===== config.mk =====
export PLATFORM = asap7
export DESIGN_NAME = img_conv_pipe
export DESIGN_NICKNAME = d
export VERILOG_FILES = /design/src/rtl/img_conv_pipe_pkg.sv /design/src/rtl/img_conv_pipe_sat_round.sv /design/src/rtl/img_conv_pipe.sv
export SDC_FILE = /design/constraint.sdc
export NUM_CORES = 2
export LEC_CHECK = 0
export BUFFER_PORTS_ARGS = -buffer_cell BUFx2_ASAP7_75t_R
export CELL_PAD_IN_SITES_DETAIL_PLACEMENT = 1
export CELL_PAD_IN_SITES_GLOBAL_PLACEMENT = 1
export CORE_UTILIZATION = 45
export CORNER = BC
export DETAILED_ROUTE_END_ITERATION = 16
export PLACE_DENSITY = 0.76
export SLEW_MARGIN = 15
export SYNTH_ARGS = -nofsm -noshare
export SYNTH_HDL_FRONTEND = slang
export SYNTH_HIERARCHICAL = 1
export SYNTH_MINIMUM_KEEP_SIZE = 0
export SYNTH_SLANG_ARGS = --single-unit
export TNS_END_PERCENT = 10

===== constraint.sdc =====
# times in ps, capacitances in fF
create_clock -name clk -period 732 [get_ports clk]
set_clock_uncertainty 5 [all_clocks]
set_input_delay 0 -clock clk [delete_from_list [all_inputs] [get_ports clk]]
set_output_delay 0 -clock clk [all_outputs]
set_load 2 [all_outputs]

===== src/rtl/img_conv_pipe_pkg.sv =====
// img_pkg: shared FSM states, sum-width helper and default Laplacian kernel.
package img_pkg;
  typedef enum logic [1:0] {IDLE, SCAN, DRAIN, DONE} state_e;
  localparam logic [53:0] LAPLACE_3X3 = {{4{6'h3f}}, 6'h08, {4{6'h3f}}};
  function automatic int sum_width(input int pxl_bits, input int coef_bits, input int taps);
    return pxl_bits + coef_bits + $clog2(taps);
  endfunction
endpackage


===== src/rtl/img_conv_pipe_sat_round.sv =====
// sat_round: clamps a signed value into a narrower signed range.
module sat_round #(
  parameter int IN_W  = 22,
  parameter int OUT_W = 12
) (
  input  logic signed [IN_W-1:0]  in_i,
  output logic signed [OUT_W-1:0] out_o
);
  localparam logic signed [IN_W-1:0] MAX_V = {{(IN_W-OUT_W+1){1'b0}}, {(OUT_W-1){1'b1}}};
  localparam logic signed [IN_W-1:0] MIN_V = {{(IN_W-OUT_W+1){1'b1}}, {(OUT_W-1){1'b0}}};
  assign out_o = in_i > MAX_V ? MAX_V[OUT_W-1:0] : in_i < MIN_V ? MIN_V[OUT_W-1:0] : in_i[OUT_W-1:0];
endmodule


===== src/rtl/img_conv_pipe.sv =====
// img_conv_pipe: raster-scan 2D convolution with a 2-stage multiply/sum pipeline.
module img_conv_pipe
  import img_pkg::*;
#(
  parameter int IMG_WD     = 64,
  parameter int IMG_HT     = 64,
  parameter int COORD_BITS = 8,
  parameter int WIN_WD     = 3,
  parameter int WIN_HT     = 3,
  parameter int PXL_BITS   = 12,
  parameter int COEF_BITS  = 6
) (
  input  logic                                  clk,
  input  logic                                  rst,
  input  logic                                  start,
  input  logic                                  border_zero,
  input  logic [WIN_HT*WIN_WD*COEF_BITS-1:0]    coef_flat,
  output logic                                  busy,
  output logic                                  done,
  output logic                                  rd_en,
  output logic [COORD_BITS-1:0]                 rd_x,
  output logic [COORD_BITS-1:0]                 rd_y,
  input  logic [WIN_HT*WIN_WD*PXL_BITS-1:0]     rd_data_flat,
  output logic                                  wr_en,
  output logic [COORD_BITS-1:0]                 wr_x,
  output logic [COORD_BITS-1:0]                 wr_y,
  output logic signed [PXL_BITS-1:0]            wr_data_pxl,
  input  logic                                  wr_ready
);
  localparam int TAPS = WIN_HT * WIN_WD;
  localparam int PW   = PXL_BITS + COEF_BITS;
  localparam int SW   = sum_width(PXL_BITS, COEF_BITS, TAPS);
  localparam int HX   = WIN_WD / 2;
  localparam int HY   = WIN_HT / 2;
  state_e state_q, state_d;
  logic [COORD_BITS-1:0] cur_x_q, cur_y_q, x1_q, y1_q, x2_q, y2_q;
  logic v1_q, v2_q, bord1_q, bz_q;
  logic [TAPS*COEF_BITS-1:0] coef_q;
  logic signed [PW-1:0] prod_q [TAPS];
  logic signed [PW-1:0] prod_d [TAPS];
  logic signed [SW-1:0] sum_q, sum_d;
  logic stall, last_col, last_row, edge_px;
  assign stall    = v2_q & ~wr_ready;
  assign rd_en    = state_q == SCAN && !stall;
  assign rd_x     = cur_x_q;
  assign rd_y     = cur_y_q;
  assign busy     = state_q == SCAN || state_q == DRAIN;
  assign done     = state_q == DONE;
  assign wr_en    = v2_q;
  assign wr_x     = x2_q;
  assign wr_y     = y2_q;
  assign last_col = cur_x_q == COORD_BITS'(IMG_WD - 1);
  assign last_row = cur_y_q == COORD_BITS'(IMG_HT - 1);
  assign edge_px  = cur_x_q < COORD_BITS'(HX) || cur_x_q > COORD_BITS'(IMG_WD - 1 - HX) ||
                    cur_y_q < COORD_BITS'(HY) || cur_y_q > COORD_BITS'(IMG_HT - 1 - HY);
  always_comb begin
    state_d = state_q;
    case (state_q)
      IDLE:    state_d = start ? SCAN : IDLE;
      SCAN:    state_d = rd_en && last_col && last_row ? DRAIN : SCAN;
      // leave once the final pixel is handed off this cycle, so done follows the last write
      DRAIN:   state_d = !v1_q && !stall ? DONE : DRAIN;
      default: state_d = IDLE;
    endcase
  end
  always_comb begin
    sum_d = '0;
    for (int k = 0; k < TAPS; k++) begin
      prod_d[k] = PW'($signed(rd_data_flat[k*PXL_BITS +: PXL_BITS])) *
                  PW'($signed(coef_q[k*COEF_BITS +: COEF_BITS]));
      sum_d = sum_d + SW'(prod_q[k]);
    end
  end
  always_ff @(posedge clk) begin
    if (rst) begin
      state_q <= IDLE;
      cur_x_q <= '0;
      cur_y_q <= '0;
      x1_q    <= '0;
      y1_q    <= '0;
      x2_q    <= '0;
      y2_q    <= '0;
      v1_q    <= 1'b0;
      v2_q    <= 1'b0;
      bord1_q <= 1'b0;
      bz_q    <= 1'b0;
      coef_q  <= '0;
      sum_q   <= '0;
      for (int k = 0; k < TAPS; k++) prod_q[k] <= '0;
    end else begin
      state_q <= state_d;
      if (state_q == IDLE && start) begin
        coef_q <= coef_flat;
        bz_q   <= border_zero;
      end
      if (rd_en) begin
        cur_x_q <= last_col ? '0 : cur_x_q + COORD_BITS'(1);
        cur_y_q <= last_col ? (last_row ? '0 : cur_y_q + COORD_BITS'(1)) : cur_y_q;
      end
      if (!stall) begin
        v1_q    <= rd_en;
        x1_q    <= cur_x_q;
        y1_q    <= cur_y_q;
        bord1_q <= bz_q & edge_px;
        for (int k = 0; k < TAPS; k++) prod_q[k] <= prod_d[k];
        v2_q    <= v1_q;
        x2_q    <= x1_q;
        y2_q    <= y1_q;
        sum_q   <= bord1_q ? '0 : sum_d;
      end
    end
  end
  sat_round #(.IN_W(SW), .OUT_W(PXL_BITS)) u_sat (.in_i(sum_q), .out_o(wr_data_pxl));
endmodule


## After elaboration in Yosys (flattened, before gate mapping)

Memory sizes are Yosys's and may differ from the RTL's.
Cells that the tools add are included.

| operators by class | value |
|---|---|
| add/sub/neg operators | 10 |
| multiply operators | 9 |
| order comparisons | 6 |
| eq/ne operators | 5 |
| mux-type cells | 23 |
| bitwise gates (word level) | 12 |
| reductions and logical operators | 13 |

Operator list:

| operator | number |
|---|---|
| $mul 12x6->18 | 9 |
| $mux 18 | 9 |
| $add 22x18->22 | 4 |
| $mux 12 | 2 |
| $add 21x18->22 | 1 |
| $gt 22x12->1 const B | 1 |
| $lt 22x12->1 const B | 1 |
| $mux 22 | 1 |
| $add 20x18->21 | 1 |
| $add 19x18->20 | 1 |
| $add 18x18->19 | 1 |
| $add 8x1->8 const B | 2 |
| $eq 8x6->1 const B | 2 |
| $gt 8x6->1 const B | 2 |
| $lt 8x1->1 const B | 2 |
| $mux 8 | 2 |
| $or 1x1->1 | 9 |
| $mux 1 | 7 |
| $pmux 2 s3 | 1 |
| $logic_and 1x1->1 | 5 |
| $eq 2x2->1 const B | 2 |
| $logic_or 1x1->1 | 4 |
| $and 1x1->1 | 2 |
| $eq 2x1->1 const B | 1 |
| other kinds (5) | 6 |

| storage, ports and cells | value |
|---|---|
| register bits after elaboration | 130 |
| RAM bits | 162 |
| bits of input ports | 167 |
| output and inout bits | 48 |
| logic and storage cells | 92 |
| memories kept | 1 |

Memory list:

| memory | words | bits a word | read ports | clocked after memory_dff | wr ports | line | RTL |
|---|---|---|---|---|---|---|---|
| prod_q | 9 | 18 | 9 | 0 | 9 | img_conv_pipe.sv:39 | `logic signed [PW-1:0] prod_q [TAPS];` |

## Logic depth before layout (Yosys ltp)

| depth | value |
|---|---|
| depth in word-level cells | 9 |
| gate-level depth with buffers | 23 |
| gate-level depth less buffers | 22 |

## Cells and area by module

The synthesis kept the hierarchy.

By module, submodules not included:

| module | instances | cells an instance | area an instance (µm²) | sequential area each (µm²) |
|---|---|---|---|---|
| img_conv_pipe | 1 | 4356 | 521.906 | 85.147 |
| sat_round | 1 | 49 | 5.001 | 0.000 |

## Least setup slack after synthesis

No wires, ideal clock.

| path | value |
|---|---|
| kind | flip-flop to flip-flop |
| start | register coef_q[37] |
| end | memory prod_q[0][124] (netlist bit) |
| library setup time | 9.2 ps |
| data arrival time | 591.7 ps |
| required time | 717.8 ps |
| setup slack | 126.1 ps |
| cell stages (with the launch flop) | 24 |
| period minus slack after synthesis | 605.9 ps |
| cells stage by stage | DFFHQNx1 -> BUFx2 -> INVx1 -> BUFx2 -> AND2x2 -> FAx1 -> INVx1 -> FAx1 -> INVx1 -> FAx1 -> FAx1 -> INVx1 -> FAx1 -> NAND2x1 -> AO21x1 -> OA21x2 -> OA211x2 -> OR4x1 -> OA22x2 -> OA21x2 -> OA222x2 -> OA22x2 -> OA211x2 -> AO221x1 |

RTL lines:

| element | line | RTL |
|---|---|---|
| start: declaration | img_conv_pipe.sv:38 | `logic [TAPS*COEF_BITS-1:0] coef_q;` |
| start signal: assignment | img_conv_pipe.sv:93 | `coef_q <= coef_flat;` |
| end: declaration | img_conv_pipe.sv:39 |  |

==> results.sh <==
export IMPL_setup_viol=0
export IMPL_overflow=0
export IMPL_crit_arrival_ps=711
export IMPL_gp_congestion=0.592
export IMPL_rsz0062_at_grt="false"
export IMPL_r2r_start="coef_q[37]"
export IMPL_multi_input_area_um2=389
export IMPL_yosysTopAreaCell="FAx1"
export IMPL_crit_path_end_kind="flop"
export IMPL_grt_pass1_vias=37500
export IMPL_async_flop_share_pct=0
export IMPL_drtIter0Drc=977
export IMPL_synth_seq_area_share_pct=16.2
export IMPL_ctsHoldBuffers=459
export IMPL_cts_max_level=1
export IMPL_setup_worst_path_class="flop to flop"
export IMPL_fin_tns_setup_ps=0
export IMPL_post_route_period_util_pct=87.7
export IMPL_drc_errors=0
export IMPL_power_density_nw_per_um2=13000
export IMPL_fmax_mhz=1560
export IMPL_core_area_um2=1160
export IMPL_reg2reg_slack_ps=90
export IMPL_netlist_area_um2=527
export IMPL_clkTransAtPathRegs_ps=16
export IMPL_ys_seq_elements=292
export IMPL_synthTopCellsByArea="FAx1 20%, DFFHQNx1 16%, XNOR2x2 9.1%"
export IMPL_die_area_um2=1310
export IMPL_post_route_min_period_ps=642
export IMPL_ioPinCount=215
export IMPL_ant_nets=0
export IMPL_drv_cap=0
export IMPL_grt_pass1_wl_mm=19.7
export IMPL_min_path_cells=6
export IMPL_drt_pass1_iterations=4
export IMPL_clock_sinks=292
export IMPL_hpwl_mm=9.55
export IMPL_drive_above_1_share_pct=43.5
export IMPL_hold_path_endpoint="prod_q[0][129]"
export IMPL_status="finished, final reports clean"
export IMPL_final_hold_viol_count=0
export IMPL_pre_cts_ws_ps=81.3
export IMPL_synth_top_area_share_pct=20.5
export IMPL_post_cts_setup_buffer_count=0
export IMPL_vias_per_cell=7.20
export IMPL_p_leak_nw=418
export IMPL_clock_latency_ps=75
export IMPL_synth_main_ff_cell="DFFHQNx1"
export IMPL_syn_nets=5101
export IMPL_worst_slack_ps=90.4
export IMPL_rows=126
export IMPL_slew_headroom_pct=23.2
export IMPL_synth_avg_cell_area_um2=0.120
export IMPL_required_ps=801
export IMPL_routed_wl_mm=12.4
export IMPL_fp_dieH_um=36.2
export IMPL_tightest_slew_ps=246
export IMPL_cts_path_max_buffers=3
export IMPL_grt_max_degree=80
export IMPL_slew_viol_final=0
export IMPL_port_buffer_count=214
export IMPL_regArea_um2=85.1
export IMPL_numCtsBuffers=20
export IMPL_nNetsFinal=5623
export IMPL_final_cells=5257
export IMPL_cts_tree="built"
export IMPL_hold_path_class="input pin to flop"
export IMPL_dpl_cell_count=4762
export IMPL_crit_fanout=11
export IMPL_dr_total_vias=37900
export IMPL_max_vdd_ir_drop_uv=19100
export IMPL_start_kind="flop"
export IMPL_wl_per_cell_um=2.36
export IMPL_fillers=8245
export IMPL_yosysUniqueCellTypes=48
export IMPL_die_w_um=36.2
export IMPL_synthCells=4405
export IMPL_regToRegEndpoint="prod_q[0][124]"
export IMPL_power_mw=7.60
export IMPL_track_usage_pct=11.5
export IMPL_yosysWarningCount=34
export IMPL_area_delta_synth_final_pct=10.6
export IMPL_ctsResizeCount=0
export IMPL_cts_root_buf="BUFx8"
export IMPL_start_util_pct=45.3
export IMPL_hold_start="rd_data_flat[87]"
export IMPL_r2r_cells=21
export IMPL_antenna_cells=0
-- cell type report --
type | instances | area share (%)
Clock buffer | 27 | 1.39
Clock inverter | 9 | 0.315
Inverter | 881 | 6.62
Multi-Input combinational cell | 3041 | 66.8
Sequential cell | 292 | 14.6
Tap cell | 316 | 1.58
Timing Repair Buffer | 691 | 8.71
-- metal layers --
| layer | GRT usage, % | wire [um] |
|---|---|---|
| M4 | 1.85 | 1080 |
| M2 | 27.4 | 4700 |
| M5 | 1.46 | 224 |
| M6 | 0 | 0 |
| M7 | 0 | 0 |
| M3 | 24.7 | 6410 |
-- critical path: stages (launching register included) --
cell and delay [ps]:
DFFHQNx1 58, INVx1 37, AND2x2 29, FAx1 29, INVx1 14, FAx1 30, INVx1 14, FAx1 52
FAx1 66, INVx1 15, FAx1 45, NAND2x1 14, AO21x1 18, OA21x2 16, OA211x2 28, OR4x1 31
OA22x2 25, OA21x2 21, OA222x2 24, OA22x2 21, OA211x2 22, AO221x1 23
-- power breakdown --
group,switching [mW],total [mW],leakage (nW),internal (mW)
logic,2.85,6.07,361,3.22
registers,0.0819,0.941,47.3,0.859
clock network,0.264,0.590,9.01,0.326
total,3.20,7.60,418,4.40
-- kinds of logic (layout without fill, tap and decap cells) --
logic type               count (synthesis)  count (layout)  synth area share (%)
AND/OR/NAND/NOR                       1240            1240                  21.0
buffers and inverters                 1072            1608                  10.0
AO/OA/AOI/OAI                          742             742                  16.7
adder cells (fa/ha/maj)                628             628                  23.0
XOR/XNOR                               431             431                  13.1
flip-flops                             292             292                  16.2
-- cells in the mapped netlist (3+ instances only) --
library cell	n
NAND3x1	11
AND5x1	4
AO22x1	81
OA211x2	123
AOI22x1	4
BUFx2	184
OAI21x1	30
INVx1	879
OA22x2	14
XNOR2x1	6
NAND2x1	226
OA21x2	95
XOR2x2	125
OAI22x1	86
AOI211x1	9
OR4x1	29
NOR2x1	169
DFFHQNx1	292
MAJx2	99
OR3x1	89
AOI21x1	23
XNOR2x2	300
OR2x2	145
OA222x2	6
AND2x2	484
AO31x2	8
FAx1	529
AO21x1	160
AO211x2	3
OR5x1	13
AO32x1	72
AND4x1	17
AND3x1	47
OA31x2	4
AO221x1	18
BUFx3	3
-- sequential cells by signal (all words and copies together) (netlist names), 8 cells and up --
name	cells
wr_x	8
rd_x	8
y1_q	8
rd_y	8
coef_q	54
wr_y	8
sum_q	22
x1_q	8
prod_q	162
-- cell usage in the layout (no fill, tap or decap), types with 6 or more instances in the layout --
cell type,netlist,layout
AOI211x1,9,9
MAJx2,99,99
XNOR2x2,300,300
NOR2x1,169,169
AOI21x1,23,23
AND2x2,484,484
OAI22x1,86,86
XOR2x2,125,125
NAND3x1,11,11
OR5x1,13,13
OA21x2,95,95
AO21x1,160,160
AO22x1,81,81
OA211x2,123,123
AO221x1,18,18
NAND2x1,226,225
AO32x1,72,72
OR4x1,29,29
BUFx2,184,673
AND4x1,17,17
OR2x2,145,145
BUFx16f,0,18
INVx1,879,878
BUFx3,3,16
AO31x2,8,8
AND3x1,47,47
XNOR2x1,6,6
OA22x2,14,14
OAI21x1,30,30
OR3x1,89,87
DFFHQNx1,292,292
FAx1,529,529
OA222x2,6,6
-- stage by stage --
step | utilization, % | hold slack (ps) | instance area [um2]
floorplan | - | 1.02 | 527
global placement | 46.4 | 13.9 | 539
detailed placement | 46.4 | 13.2 | 539
CTS | 50.1 | 0.0144 | 583
global route | 50.1 | 4.19 | 583
finish | 50.1 | 6.80 | 583
-- worst max path at each step --
stage | startpoint | endpoint | slack (ps)
floorplan | coef_q[37] | prod_q[0][124] | 126
global placement | coef_q[37] | prod_q[0][124] | 96
detailed placement | coef_q[37] | prod_q[0][124] | 81
CTS | coef_q[37] | prod_q[0][124] | 88
global route | coef_q[37] | prod_q[0][124] | 61
finish | coef_q[37] | prod_q[0][124] | 90
Power figures use the tool's default switching activity.
